**config.mk**
```make
export PLATFORM = asap7
export DESIGN_NAME = dtc_share_ctrl_flat
export DESIGN_NICKNAME = d
export VERILOG_FILES = /design/src/rtl/dtc_ctrl_pkg.sv /design/src/rtl/dtc_share_ctrl_if.sv /design/src/rtl/dtc_rr_arbiter.sv /design/src/rtl/dtc_share_ctrl.sv /design/src/flat_wrapper.sv
export SDC_FILE = /design/constraint.sdc
export NUM_CORES = 1
export LEC_CHECK = 0
export BUFFER_PORTS_ARGS = -buffer_cell BUFx4_ASAP7_75t_R
export CORE_UTILIZATION = 51
export CORNER = WC
export CTS_CLUSTER_SIZE = 8
export DETAILED_ROUTE_END_ITERATION = 7
export GPL_ROUTABILITY_DRIVEN = 0
export GPL_TIMING_DRIVEN = 0
export PLACE_DENSITY = 0.86
export SYNTH_ARGS = -nofsm -noshare
export SYNTH_HDL_FRONTEND = slang
export SYNTH_HIERARCHICAL = 1
export SYNTH_MINIMUM_KEEP_SIZE = 0
export SYNTH_SLANG_ARGS = --single-unit
```
**constraint.sdc**
```tcl
# times in ps, capacitances in fF
create_clock -name clk -period 765 [get_ports clk]
set_clock_uncertainty 20 [all_clocks]
set_input_delay 114.75 -clock clk [delete_from_list [all_inputs] [get_ports clk]]
set_output_delay 114.75 -clock clk [all_outputs]
set_load 2 [all_outputs]
```
**src/rtl/dtc_ctrl_pkg.sv**
```systemverilog
`default_nettype none
// ============================================================================
// Module  : dtc_ctrl_pkg
// Purpose : Shared types and helpers for the decision-tree-classifier share
//           controller. Provides the sequencer state encoding and the
//           requester-ID width function.
// Ports   : none (package)
// Revision: 1.0 - initial release
// ============================================================================
package dtc_ctrl_pkg;

  // Sequencer states.
  typedef enum logic [1:0] {
    S_IDLE = 2'd0,
    S_EVAL = 2'd1,
    S_RESP = 2'd2
  } state_e;

  // Width of an index into n items, never narrower than one bit so that a
  // single-requester build still has a legal ID/pointer field.
  function automatic int id_width(input int n);
    int w;
    w = (n > 1) ? $clog2(n) : 1;
    return w;
  endfunction

endpackage
`default_nettype wire

```
**src/rtl/dtc_share_ctrl_if.sv**
```systemverilog
`default_nettype none
// ============================================================================
// Module  : dtc_share_ctrl_if
// Purpose : Request/response bus between feature producers and the shared
//           classifier controller.
// Ports   : req_valid/req_ready/req_feat - N_REQ request channels
//           rsp_valid/rsp_ready/rsp_id/rsp_cls - single response channel
//           modport master: producer/consumer side
//           modport slave : controller side
// Revision: 1.0 - initial release
// ============================================================================
interface dtc_share_ctrl_if
  import dtc_ctrl_pkg::*;
#(
  parameter int N_REQ  = 4,
  parameter int FEAT_W = 8,
  parameter int CLS_W  = 7
);
  localparam int ID_W = id_width(N_REQ);

  logic [N_REQ-1:0]        req_valid;
  logic [N_REQ-1:0]        req_ready;
  logic [N_REQ*FEAT_W-1:0] req_feat;
  logic                    rsp_valid;
  logic                    rsp_ready;
  logic [ID_W-1:0]         rsp_id;
  logic [CLS_W-1:0]        rsp_cls;

  modport master (
    output req_valid, req_feat, rsp_ready,
    input  req_ready, rsp_valid, rsp_id, rsp_cls
  );

  modport slave (
    input  req_valid, req_feat, rsp_ready,
    output req_ready, rsp_valid, rsp_id, rsp_cls
  );

endinterface
`default_nettype wire

```
**src/rtl/dtc_rr_arbiter.sv**
```systemverilog
`default_nettype none
// ============================================================================
// Module  : dtc_rr_arbiter
// Purpose : Combinational round-robin picker. Selects the first set bit of
//           valid searching from ptr upward and wrapping modulo N_REQ.
// Ports   : valid     in  N_REQ  request vector
//           ptr       in  ID_W   highest-priority index this cycle
//           grant     out N_REQ  one-hot grant (zero when nothing valid)
//           grant_idx out ID_W   index of the granted bit
//           any_valid out 1      valid is nonzero
// Revision: 1.0 - initial release
// ============================================================================
module dtc_rr_arbiter
  import dtc_ctrl_pkg::*;
#(
  parameter int N_REQ = 4
)(
  input  logic [N_REQ-1:0]           valid,
  input  logic [id_width(N_REQ)-1:0] ptr,
  output logic [N_REQ-1:0]           grant,
  output logic [id_width(N_REQ)-1:0] grant_idx,
  output logic                       any_valid
);
  localparam int ID_W = id_width(N_REQ);

  always_comb begin
    int   idx;
    logic found;
    idx       = 0;
    found     = 1'b0;
    grant     = '0;
    grant_idx = '0;
    // ptr is always < N_REQ, so a single conditional subtract wraps it.
    for (int k = 0; k < N_REQ; k++) begin
      idx = int'(ptr) + k;
      if (idx >= N_REQ) idx = idx - N_REQ;
      if (!found && valid[idx]) begin
        found      = 1'b1;
        grant[idx] = 1'b1;
        grant_idx  = ID_W'(idx);
      end
    end
    any_valid = found;
  end

endmodule
`default_nettype wire

```
**src/rtl/dtc_share_ctrl.sv**
```systemverilog
`default_nettype none
// ============================================================================
// Module  : dtc_share_ctrl
// Purpose : Lets N_REQ requesters share one combinational decision-tree
//           classifier. A round-robin winner's feature vector is registered
//           onto core_feat, held EVAL_CYC cycles, then core_cls is captured
//           and returned on the response channel tagged with the winner ID.
// Ports   : clk       in  1       rising-edge clock
//           rst_n     in  1       asynchronous active-low reset
//           bus       slave       request/response channels
//           core_feat out FEAT_W  registered vector to the classifier
//           core_cls  in  CLS_W   classifier result
//           busy      out 1       high whenever not idle
// Revision: 1.0 - initial release
// ============================================================================
module dtc_share_ctrl
  import dtc_ctrl_pkg::*;
#(
  parameter int N_REQ    = 4,
  parameter int FEAT_W   = 8,
  parameter int CLS_W    = 7,
  parameter int EVAL_CYC = 1
)(
  input  logic                clk,
  input  logic                rst_n,
  dtc_share_ctrl_if.slave     bus,
  output logic [FEAT_W-1:0]   core_feat,
  input  logic [CLS_W-1:0]    core_cls,
  output logic                busy
);
  localparam int ID_W  = id_width(N_REQ);
  localparam int CNT_W = id_width(EVAL_CYC);
  localparam logic [CNT_W-1:0] CNT_LOAD = CNT_W'(EVAL_CYC - 1);
  localparam logic [ID_W-1:0]  LAST_ID  = ID_W'(N_REQ - 1);

  state_e            state_q, state_d;
  logic [CNT_W-1:0]  cnt_q, cnt_d;
  logic [ID_W-1:0]   ptr_q, ptr_d;
  logic [FEAT_W-1:0] core_feat_q, core_feat_d;
  logic [ID_W-1:0]   rsp_id_q, rsp_id_d;
  logic [CLS_W-1:0]  rsp_cls_q, rsp_cls_d;

  logic [N_REQ-1:0]  arb_grant;
  logic [ID_W-1:0]   arb_idx;
  logic              arb_any;
  logic [FEAT_W-1:0] sel_feat;

  dtc_rr_arbiter #(
    .N_REQ (N_REQ)
  ) u_arb (
    .valid     (bus.req_valid),
    .ptr       (ptr_q),
    .grant     (arb_grant),
    .grant_idx (arb_idx),
    .any_valid (arb_any)
  );

  // One-hot mux of the winner's feature slice.
  always_comb begin
    sel_feat = '0;
    for (int i = 0; i < N_REQ; i++) begin
      if (arb_grant[i]) sel_feat = bus.req_feat[i*FEAT_W +: FEAT_W];
    end
  end

  always_comb begin
    state_d     = state_q;
    cnt_d       = cnt_q;
    ptr_d       = ptr_q;
    core_feat_d = core_feat_q;
    rsp_id_d    = rsp_id_q;
    rsp_cls_d   = rsp_cls_q;
    unique case (state_q)
      S_IDLE: begin
        if (arb_any) begin
          core_feat_d = sel_feat;
          rsp_id_d    = arb_idx;
          ptr_d       = (arb_idx == LAST_ID) ? '0 : arb_idx + 1'b1;
          cnt_d       = CNT_LOAD;
          state_d     = S_EVAL;
        end
      end
      S_EVAL: begin
        // core_cls is only looked at here, once the vector has settled.
        if (cnt_q == '0) begin
          rsp_cls_d = core_cls;
          state_d   = S_RESP;
        end else begin
          cnt_d = cnt_q - 1'b1;
        end
      end
      S_RESP: begin
        if (bus.rsp_ready) state_d = S_IDLE;
      end
      default: state_d = S_IDLE;
    endcase
  end

  always_ff @(posedge clk or negedge rst_n) begin
    if (!rst_n) begin
      state_q     <= S_IDLE;
      cnt_q       <= '0;
      ptr_q       <= '0;
      core_feat_q <= '0;
      rsp_id_q    <= '0;
      rsp_cls_q   <= '0;
    end else begin
      state_q     <= state_d;
      cnt_q       <= cnt_d;
      ptr_q       <= ptr_d;
      core_feat_q <= core_feat_d;
      rsp_id_q    <= rsp_id_d;
      rsp_cls_q   <= rsp_cls_d;
    end
  end

  // The grant is combinational from req_valid; it is also masked by rst_n so
  // no requester sees an accept while the block is held in reset.
  assign bus.req_ready = (state_q == S_IDLE && rst_n) ? arb_grant : '0;
  assign bus.rsp_valid = (state_q == S_RESP);
  assign bus.rsp_id    = rsp_id_q;
  assign bus.rsp_cls   = rsp_cls_q;
  assign core_feat     = core_feat_q;
  assign busy          = (state_q != S_IDLE);

endmodule
`default_nettype wire

```
**src/flat_wrapper.sv**
```systemverilog
// flat-port wrapper written by rule: the top's interface ports become plain ports
module dtc_share_ctrl_flat import dtc_ctrl_pkg::*;
#(
  parameter int N_REQ    = 4,
  parameter int FEAT_W   = 8,
  parameter int CLS_W    = 7,
  parameter int EVAL_CYC = 1
)
  (clk, rst_n, core_feat, core_cls, busy, bus_req_valid, bus_req_feat, bus_rsp_ready, bus_req_ready, bus_rsp_valid, bus_rsp_id, bus_rsp_cls);
  dtc_share_ctrl_if #(.N_REQ(N_REQ), .FEAT_W(FEAT_W), .CLS_W(CLS_W)) bus_i ();
  input  logic clk;
  input  logic rst_n;
  output logic [FEAT_W-1:0] core_feat;
  input  logic [CLS_W-1:0] core_cls;
  output logic busy;
  input wire logic [$bits(bus_i.req_valid)-1:0] bus_req_valid;
  input wire logic [$bits(bus_i.req_feat)-1:0] bus_req_feat;
  input wire logic [$bits(bus_i.rsp_ready)-1:0] bus_rsp_ready;
  output wire logic [$bits(bus_i.req_ready)-1:0] bus_req_ready;
  output wire logic [$bits(bus_i.rsp_valid)-1:0] bus_rsp_valid;
  output wire logic [$bits(bus_i.rsp_id)-1:0] bus_rsp_id;
  output wire logic [$bits(bus_i.rsp_cls)-1:0] bus_rsp_cls;
  assign bus_i.req_valid = bus_req_valid;
  assign bus_i.req_feat = bus_req_feat;
  assign bus_i.rsp_ready = bus_rsp_ready;
  assign bus_req_ready = bus_i.req_ready;
  assign bus_rsp_valid = bus_i.rsp_valid;
  assign bus_rsp_id = bus_i.rsp_id;
  assign bus_rsp_cls = bus_i.rsp_cls;
  dtc_share_ctrl #(.N_REQ(N_REQ), .FEAT_W(FEAT_W), .CLS_W(CLS_W), .EVAL_CYC(EVAL_CYC)) u_core (.clk(clk), .rst_n(rst_n), .bus(bus_i), .core_feat(core_feat), .core_cls(core_cls), .busy(busy));
endmodule
```
==> results of run 1 <==
stage by stage:
step	std cells	hold slack (ps)	instance area (um^2)	utilization	total power [mW]
2_1_floorplan	189	59.5	23.3	-	0.172
3_3_place_gp	305	63.0	31.7	0.742	0.207
3_5_place_dp	305	63.9	31.7	0.742	0.209
4_1_cts	309	25.3	32.1	0.752	0.225
5_1_grt	309	23.3	32.1	0.752	0.232
6_report	309	26.2	32.1	0.752	0.223
registers in the layout (all words and copies together), names as in the netlist:
signal,cells
u_core/core_feat,8
u_core/ptr_q,2
u_core/state_q,2
u_core/bus.rsp_cls,7
u_core/bus.rsp_id,2
layer usage:
metal  GRT usage  up-vias
M7             0        -
M6             0        0
M5        0.0416        0
M4        0.0212       43
M3         0.176      132
M2         0.185      963
M1             -      730
cell usage in the layout, fill, tap and decap left out, types with 3 or more instances in the layout:
cell / count
AND4x1: 4
OR3x1: 8
AO21x1: 16
OA211x2: 12
OR2x2: 8
BUFx6f: 9
BUFx2: 8
AND3x1: 9
OA21x2: 3
AOI21x1: 3
AO221x1: 9
NOR2x1: 10
BUFx12f: 3
INVx1: 25
BUFx4: 68
DFFASRHQNx1: 21
TIEHIx1: 21
cells in the mapped netlist (all sizes together):
cell type  instances
AND3               9
OAI22              1
AO21              16
OR4                2
OR2                8
INV               30
NAND2              4
AND4               4
AOI22              2
TIEHI              1
NOR2              10
OR3                8
AO22               1
AO221              9
AND2               2
OA21               3
DFFASRHQN         21
BUF               20
OAI21              2
AOI21              3
XNOR2              1
OA211             12
how the worst max path moves through the flow:
| stage | end | cells after the start |
|---|---|---|
| finish | bus_req_ready[0] | 8 |
| global route | bus_req_ready[0] | 8 |
| CTS | bus_req_ready[0] | 8 |
| detailed placement | u_core/core_feat[6] | 11 |
| global placement | u_core/core_feat[6] | 11 |
| floorplan | u_core/core_feat[0] | 11 |
critical path, stage by stage, from the launching register on:
cell and delay, ps:
DFFASRHQNx1 96, INVx1 54, INVx2 41, AO22x2 46
OA211x2 50, BUFx6f 27, BUFx2 45, AND4x1 39
BUFx4 43
power by group through the flow:
stage	registers [mW]	clock network, mW	logic, mW
2_1_floorplan	0.0527	0	0.119
3_3_place_gp	0.0533	0	0.154
3_5_place_dp	0.0536	0	0.155
4_1_cts	0.0528	0.0158	0.156
5_1_grt	0.0536	0.0164	0.162
6_report	0.0526	0.0154	0.155
layout make-up:
type	count	area share
buffer	20	0.0877
clock buffer	4	0.0132
inverter	30	0.0491
multi-input combinational	97	0.313
sequential	21	0.248
tap	48	0.0436
tie	21	0.0286
timing repair buffer	68	0.216
logic make-up after synthesis:
group | count (synthesis) | synth area share
xor gates and xnor gates | 1 | 0.00714
buffers and inverters | 50 | 0.195
AOI/OAI and AO/OA | 49 | 0.249
and+or+nand+nor | 47 | 0.192
other | 1 | 0.00195
DFF | 21 | 0.355
==> impl_metrics.env, run 1 <==
export IMPL_status="completed"
export IMPL_clk_latency_ps=70
export IMPL_ys_types=30
export IMPL_ioPinCount=69
export IMPL_multi_input_area_um2=10.1
export IMPL_cp_end_kind="output pin"
export IMPL_synthesis_area_um2=22.5
export IMPL_vdd_ir_drop_worst_uv=1990
export IMPL_cts_resized=0
export IMPL_start_util=0.526
export IMPL_register_area_um2=7.96
export IMPL_period_share=0.846
export IMPL_dr_pass1_iters=4
export IMPL_worst_setup_path_type="reg2out"
export IMPL_numCtsBuffers=3
export IMPL_drt_total_wl_um=502
export IMPL_cp_max_fo=9
export IMPL_vias=1868
export IMPL_synthTopCellsByArea="DFFASRHQNx1 (35%), AO21x1 (6.2%), OA211x2 (6.2%), AO221x1 (5.8%), BUFx6f (5.8%)"
export IMPL_yosysWarningCount=34
export IMPL_final_setup_tns_ps=0
export IMPL_postRouteAntennaNets=0
export IMPL_cap_violations=0
export IMPL_wl_m3_um=244
export IMPL_setup_viol=0
export IMPL_portBuffers=68
export IMPL_synth_area_leader_cell="DFFASRHQNx1"
export IMPL_root_buffer="BUFx2"
export IMPL_relSlewSlack=0.701
export IMPL_finalHoldViolCount=0
export IMPL_final_max_slew_viol_count=0
export IMPL_synth_seq_cells=21
export IMPL_wl_per_cell_um=1.62
export IMPL_reg2reg_depth=11
export IMPL_drc=0
export IMPL_cp_start_kind="flop"
export IMPL_r2r_start="u_core/ptr_q[0]"
export IMPL_die_x_um=8.64
export IMPL_cp_startpoint="u_core/ptr_q[0]"
export IMPL_power_switching_mw=0.0789
export IMPL_vias_per_cell=6.05
export IMPL_die_area_um2=74.6
export IMPL_wl_m4_um=43
export IMPL_p_leak_nw=364
export IMPL_grt_pass1_vias=1827
export IMPL_cts_hold_buffers=0
export IMPL_fillerInstances=230
export IMPL_finalWorstSetupSlack_ps=118
export IMPL_cts_sinks=21
export IMPL_reg2reg_to="u_core/core_feat[4]"
export IMPL_rows=24
export IMPL_critPathRequiredTime_ps=630
export IMPL_grt_first_pass_wirelength_um=831
export IMPL_post_cts_setup_buffers=0
export IMPL_worst_slew_pin_slew_ps=95.6
export IMPL_grt_total_usage=0.0870
export IMPL_dp_hpwl_um=405
export IMPL_critPathArrivalTime_ps=512
export IMPL_clockBufferDepth=2
export IMPL_fmax_mhz=1550
export IMPL_ys_seq_area_frac=0.355
export IMPL_preCtsSetupSlack_ps=189
export IMPL_core_area_um2=42.7
export IMPL_n_antenna_cell=0
export IMPL_highest_signal_layer="M5"
export IMPL_power_density_cell_area_nw_per_um2=6960
export IMPL_cell_internal_pwr_mw=0.144
export IMPL_synth_top_area_frac=0.355
export IMPL_p_sw_frac=0.353
export IMPL_comb_power_share=0.696
export IMPL_area_delta_synth_final_pct=42.9
export IMPL_drive_gt1_frac=0.483
export IMPL_rsz0062_at_grt="false"
export IMPL_synth_avg_cell_area_um2=0.133
export IMPL_routedLengthm2_um=178
export IMPL_nets=308
export IMPL_hold_class="in2async"
export IMPL_gr_total_overflow=0
export IMPL_cts_tree="built"
export IMPL_period_needed_ps=647
export IMPL_drtIter0Drc=31
export IMPL_netlist_instances=169
export IMPL_seqPwrFrac=0.236
export IMPL_path_clk_slew_ps=56
export IMPL_die_h_um=8.64
export IMPL_htreeDepth=1
export IMPL_rrSetupSlack_ps=177
export IMPL_clockPowerShare=0.069
export IMPL_grt_max_degree=26
Note: power is estimated with default switching activity, not from simulation.
==> run 2, diff against run 1 <==
- ABC_AREA: default -> 1
- CORE_UTILIZATION: 51 -> 48
- PLACE_DENSITY: 0.86 -> 0.82
- clock period: 765 -> 540 ps (I/O delays scaled with it)
==> impl_metrics.env, run 2 <==
export IMPL_drt_total_wl_um=677
export IMPL_critPathArrivalTime_ps=556
export IMPL_grt_pass1_vias=2383
export IMPL_register_area_um2=7.96
export IMPL_critPathCapture="bus_req_ready[2]"
export IMPL_status="complete, but fails checks"
export IMPL_critPathRequiredTime_ps=439
export IMPL_ys_flop_type="DFFASRHQNx1"
export IMPL_nets=408
export IMPL_numCtsBuffers=3
export IMPL_yosysWarningCount=34
export IMPL_grt_total_usage=0.0860
export IMPL_hold_class="in2reg"
export IMPL_die_area_um2=96.0
export IMPL_synth_top_area_frac=0.273
export IMPL_htreeDepth=1
export IMPL_cap_violations=0
export IMPL_setup_viol=17
export IMPL_worst_setup_path_type="reg2out"
export IMPL_grt_max_degree=22
export IMPL_drive_gt1_frac=0.382
export IMPL_placed_cells=385
export IMPL_postRouteAntennaNets=0
export IMPL_fillerInstances=317
export IMPL_cp_startpoint="u_core/ptr_q[0]"
export IMPL_synth_seq_cells=21
export IMPL_wl_per_cell_um=1.62
export IMPL_path_clk_slew_ps=47
export IMPL_rrSetupSlack_ps=-79
export IMPL_period_needed_ps=657
export IMPL_final_max_slew_viol_count=0
export IMPL_ys_types=25
export IMPL_vias=2498
export IMPL_finalHoldViolCount=0
export IMPL_cp_end_kind="output pin"
export IMPL_dp_hpwl_um=488
export IMPL_die_x_um=9.80
export IMPL_die_h_um=9.80
export IMPL_largest_reg_flops=8
export IMPL_relSlewSlack=0.570
export IMPL_routedLengthm2_um=258
export IMPL_wl_m3_um=332
export IMPL_clockBufferDepth=2
export IMPL_gr_total_overflow=0
export IMPL_cts_sinks=21
export IMPL_multi_input_area_um2=18.4
export IMPL_fmax_mhz=1520
export IMPL_ioPinCount=69
export IMPL_netlist_instances=241
export IMPL_final_setup_tns_ps=-1323
export IMPL_cp_max_fo=5
export IMPL_n_antenna_cell=0
export IMPL_finalWorstSetupSlack_ps=-117
export IMPL_violations="negative setup slack"
export IMPL_drtIter0Drc=69
export IMPL_synthArstFlopShare=1.00
export IMPL_root_buffer="BUFx2"
export IMPL_clk_latency_ps=66
export IMPL_dr_pass1_iters=2
export IMPL_portBuffers=68
export IMPL_core_area_um2=58.4
export IMPL_cts_tree="built"
export IMPL_rsz0062_at_grt="true"
export IMPL_rows=28
export IMPL_area_delta_synth_final_pct=47.8
export IMPL_synth_avg_cell_area_um2=0.121
export IMPL_final_cell_mix="BUFx4 (64), OAI21x1 (34), INVx1 (33)"
export IMPL_stdcell_count=417
export IMPL_reg2reg_depth=14
export IMPL_r2r_start="u_core/ptr_q[0]"
export IMPL_period_share=1.22
export IMPL_cp_start_kind="flop"
export IMPL_layout_commonest_cell="BUFx4"
export IMPL_grt_first_pass_wirelength_mm=1.08
export IMPL_wl_m4_um=50
export IMPL_synthTopCellsByArea="DFFASRHQNx1 (27%), OAI21x1 (14%), NAND2x1 (11%), AOI21x1 (8.4%), NAND3x1 (7.1%)"
export IMPL_synthesis_area_um2=29.2
export IMPL_drc=0
export IMPL_synth_area_leader_cell="DFFASRHQNx1"
export IMPL_start_util=0.500
export IMPL_ys_seq_area_frac=0.273
export IMPL_synth_common_cells="INVx1 (36), NAND2x1 (36), OAI21x1 (34)"
export IMPL_vias_per_cell=5.99
export IMPL_reg2reg_to="u_core/core_feat[3]"
export IMPL_worst_slew_pin_slew_ps=138
==> run 2: cell count changes in the layout (fill, tap and decap cells not counted), sizes merged, moves of 11 or more <==
cell / delta
NAND3: +13
NOR2: +11
OA211: -12
OAI21: +32
NAND2: +32
AOI21: +18
BUF: +21
==> run 2: what timing repair did <==
action | CTS | global route
pin swaps | 16 | 12
hold endpoints to repair | 21 | 0
hold buffers | 1 | 0
setup buffers | 27 | 3
cloned | 2 | 0
gates resized for setup | 36 | 9
setup endpoints to repair | 17 | 17
==> run 2: worst min-delay path by stage <==
stage | start | end | slack [ps] | depth (start not counted)
final | bus_rsp_ready | u_core/state_q[1] | 24 | 3
after global routing | bus_rsp_ready | u_core/state_q[1] | 19 | 3
after CTS | bus_rsp_ready | u_core/state_q[1] | 22 | 3
after detailed placement | u_core/ptr_q[0] | u_core/ptr_q[0] | 68 | 1
after global placement | u_core/ptr_q[0] | u_core/ptr_q[0] | 68 | 1
after floorplan | rst_n | u_core/bus.rsp_cls[0] | 33 | 0
==> run 2: critical path, stage by stage (launching register included) <==
cell and delay (ps):
DFFASRHQNx1 108, INVx2 37, BUFx12f 35, XOR2x1 39, OAI21x1 30, BUFx6f 33
AOI21x1 26, BUFx3 46, NAND3x1 22, NAND3x1 33, AND3x1 49, BUFx6f 29
==> run 2: kinds of logic (layout without fill, tap and decap cells) <==
kind of cell,Yosys count,in the layout,synth area share
xor+xnor,3,3,0.0170
other cells,1,21,0.00150
compound gates,76,76,0.288
simple gates,89,89,0.299
buf+inv,51,151,0.122
flops,21,21,0.273
==> run 2: metrics by stage <==
stage	hold WS [ps]	setup slack [ps]	area, um^2	utilization
after floorplan	32.8	-64.5	30.4	-
after global placement	68.2	-122	39.0	0.668
after detailed placement	68.2	-126	39.0	0.668
after CTS	21.5	-125	43.0	0.737
after global routing	18.6	-138	43.1	0.739
final	24.5	-117	43.1	0.739
==> run 2: layout make-up <==
cell class	instances	area share
multi-input cells	168	0.426
repair buffers	100	0.242
flip-flops and latches	21	0.185
inverters	38	0.0423
plain buffers	9	0.0392
well taps	56	0.0379
tie cells	21	0.0213
clock buffers	4	0.00676
==> run 2: layer usage <==
metal	part of all wire	global-route usage	vias to the layer above
M7	0	0	-
M6	0	0	0
M4	0.074	0.0172	33
M5	0.053	0.0328	0
M1	-	-	992
M3	0.49	0.172	157
M2	0.38	0.195	1316
Power of run 2 is left out: the tool's default activity adds up to more than one toggle a clock period on the data nets, which glitch-free logic cannot reach.
==> run 3, diff against run 2 <==
- CORE_UTILIZATION: 48 -> 47
- PLACE_DENSITY: 0.82 -> 0.84
- SYNTH_HIERARCHICAL: 1 -> default
- SYNTH_MINIMUM_KEEP_SIZE: 0 -> default
==> impl_metrics.env, run 3 <==
export IMPL_synth_seq_cells=21
export IMPL_critPathArrivalTime_ps=543
export IMPL_cell_internal_pwr_mw=0.236
export IMPL_n_antenna_cell=0
export IMPL_finalHoldViolCount=0
export IMPL_final_max_slew_viol_count=0
export IMPL_placed_cells=370
export IMPL_vdd_ir_drop_worst_uv=3650
export IMPL_comb_power_share=0.798
export IMPL_multi_input_area_um2=16.5
export IMPL_path_cells="BUFx12, XNOR2x2, OAI21x1, AOI21x1, INVx1, NAND2x1, OAI21x1, BUFx6f, NOR2x1, AND3x2, BUFx6f"
export IMPL_violations="negative setup slack"
export IMPL_grt_pass1_vias=2190
export IMPL_period_needed_ps=644
export IMPL_dr_pass1_iters=3
export IMPL_cp_max_fo=8
export IMPL_vias_per_cell=5.85
export IMPL_synthTopCellsByArea="DFFASRHQNx1 (29%), NOR2x1 (11%), OAI21x1 (10%), AOI21x1 (8.4%), NAND2x1 (7.0%)"
export IMPL_area_delta_synth_final_pct=40.4
export IMPL_rows=28
export IMPL_seqPwrFrac=0.155
export IMPL_hold_class="in2reg"
export IMPL_synth_avg_cell_area_um2=0.122
export IMPL_numCtsBuffers=3
export IMPL_synth_area_leader_cell="DFFASRHQNx1"
export IMPL_fillerInstances=318
export IMPL_start_util=0.480
export IMPL_drt_total_wl_um=642
export IMPL_htreeDepth=1
export IMPL_p_sw_frac=0.489
export IMPL_crit_path_max_incr_delay_ps=103
export IMPL_relSlewSlack=0.558
export IMPL_wl_per_cell_um=1.67
export IMPL_cts_sinks=21
export IMPL_stdcell_count=384
export IMPL_synth_comb_area_leader="simple AND/OR/NAND/NOR gates"
export IMPL_status="complete, but fails checks"
export IMPL_clockBufferDepth=2
export IMPL_power_switching_mw=0.225
export IMPL_yosysMostFrequentCell="NOR2x1"
export IMPL_synth_compound_area_frac=0.240
export IMPL_fmax_mhz=1550
export IMPL_largest_reg_flops=8
export IMPL_totalPowerFinal_mw=0.461
export IMPL_finalWorstSetupSlack_ps=-104
export IMPL_p_leak_nw=429
export IMPL_drive_gt1_frac=0.366
export IMPL_postRouteAntennaNets=0
export IMPL_period_share=1.19
export IMPL_clockPowerShare=0.047
export IMPL_synthSimpleGateAreaFrac=0.336
export IMPL_clk_latency_ps=69
export IMPL_rrSetupSlack_ps=-33
export IMPL_register_area_um2=7.96
export IMPL_grt_max_degree=22
export IMPL_nets=375
export IMPL_vias=2246
export IMPL_dp_hpwl_um=485
export IMPL_grt_total_usage=0.0878
export IMPL_final_cell_mix="BUFx4 (64), NOR2x1 (34), INVx1 (33)"
export IMPL_worst_setup_path_type="reg2out"
export IMPL_utilization=0.674
export IMPL_rsz0062_at_grt="true"
export IMPL_synth_common_cells="NOR2x1 (36), INVx1 (33), OAI21x1 (24)"
export IMPL_synthesis_area_um2=27.6
export IMPL_synthArstFlopShare=1.00
export IMPL_die_h_um=9.67
export IMPL_ys_types=31
export IMPL_grt_first_pass_wirelength_mm=1.02
export IMPL_setup_viol=15
export IMPL_layout_commonest_cell="BUFx4"
export IMPL_cap_violations=0
export IMPL_worst_slew_pin_slew_ps=141
export IMPL_die_x_um=9.67
export IMPL_yosysWarningCount=1
export IMPL_ys_seq_area_frac=0.288
export IMPL_netlist_instances=226
export IMPL_crit_path_top_delay_cell="DFFASRHQNx1"
export IMPL_root_buffer="BUFx2"
export IMPL_die_area_um2=93.4
export IMPL_cts_tree="built"
export IMPL_cp_end_kind="output pin"
export IMPL_gr_total_overflow=0
export IMPL_synth_top_area_frac=0.288
export IMPL_power_density_cell_area_nw_per_um2=11900
export IMPL_critPathRequiredTime_ps=439
export IMPL_ioPinCount=69
export IMPL_synthAdderAreaFrac=0
export IMPL_drc=0
export IMPL_drtIter0Drc=22
export IMPL_ys_flop_type="DFFASRHQNx1"
export IMPL_synth_xor_area_frac=0.0116
export IMPL_cp_start_kind="flop"
export IMPL_portBuffers=68
export IMPL_path_clk_slew_ps=55
export IMPL_fin_hold_ws_ps=20.1
export IMPL_core_area_um2=57.6
[run 3: worst paths after layout]
path	start	to	cells past startpoint
setup / recovery	u_core.ptr_q[0]	bus_req_ready[3]	11
hold / removal	bus_rsp_ready	u_core.state_q[1]	3
setup reg to reg	u_core.ptr_q[0]	u_core.core_feat[7]	11
hold reg to reg	u_core.bus.rsp_cls[1]	u_core.bus.rsp_cls[1]	2
max in group asynchronous	rst_n	u_core.core_feat[3]	2
min in group asynchronous	rst_n	u_core.bus.rsp_cls[2]	2
[run 3: kinds of logic (layout without fill, tap and decap cells)]
kind of cell           Yosys count  in the layout
flip-flops                      21             21
XOR/XNOR                         2              2
AND/OR/NAND/NOR                 93             93
buffers and inverters           50            132
AO/OA/AOI/OAI                   59             59
other                            1             21
[run 3: area by class of cell]
| class | instances | share of cell area |
|---|---|---|
| Clock buffer | 4 | 0.0109 |
| Tie cell | 21 | 0.0237 |
| Timing Repair Buffer | 81 | 0.212 |
| Multi-Input combinational cell | 154 | 0.425 |
| Inverter | 38 | 0.0466 |
| Sequential cell | 21 | 0.205 |
| Buffer | 9 | 0.0350 |
| Tap cell | 56 | 0.0421 |
[run 3: timing repair]
action                                  in CTS  in global routing
resized for setup                           21                  8
setup buffers                                8                  6
endpoints found under the setup margin       4                 16
hold endpoints to repair                    21                  0
pin swaps                                   11                  8
hold buffers                                 1                  0
[run 3: per-layer routing]
layer / GRT usage / wire, um
M6: 0 / 0
M5: 0.0284 / 32
M4: 0.0254 / 79
M3: 0.189 / 311
M7: 0 / 0
M2: 0.182 / 218
[run 3: critical path, delay by kind of cell, from the launching register on]
family	cells	cell delay, ps
flip-flops	1	103
AND/OR/NAND/NOR	3	81
XOR/XNOR	1	55
AO/OA/AOI/OAI	3	98
buffers and inverters	4	134
[run 3: power groups by stage]
stage          logic (mW)  registers (mW)  clock network (mW)
2_1_floorplan       0.280          0.0727                   0
3_3_place_gp        0.345          0.0730                   0
3_5_place_dp        0.349          0.0733                   0
4_1_cts             0.368          0.0717              0.0217
5_1_grt             0.385          0.0727              0.0227
6_report            0.368          0.0716              0.0215
[run 3: stage by stage]
stage          setup TNS [ps]  worst slack [ps]  cell area (um^2)
3_5_place_dp             -202             -56.6              37.1
4_1_cts                  -761              -112              38.7
2_1_floorplan          -0.678            -0.678              28.5
6_report                 -633              -104              38.8
5_1_grt                 -1004              -132              38.8
3_3_place_gp             -182             -52.3              37.1
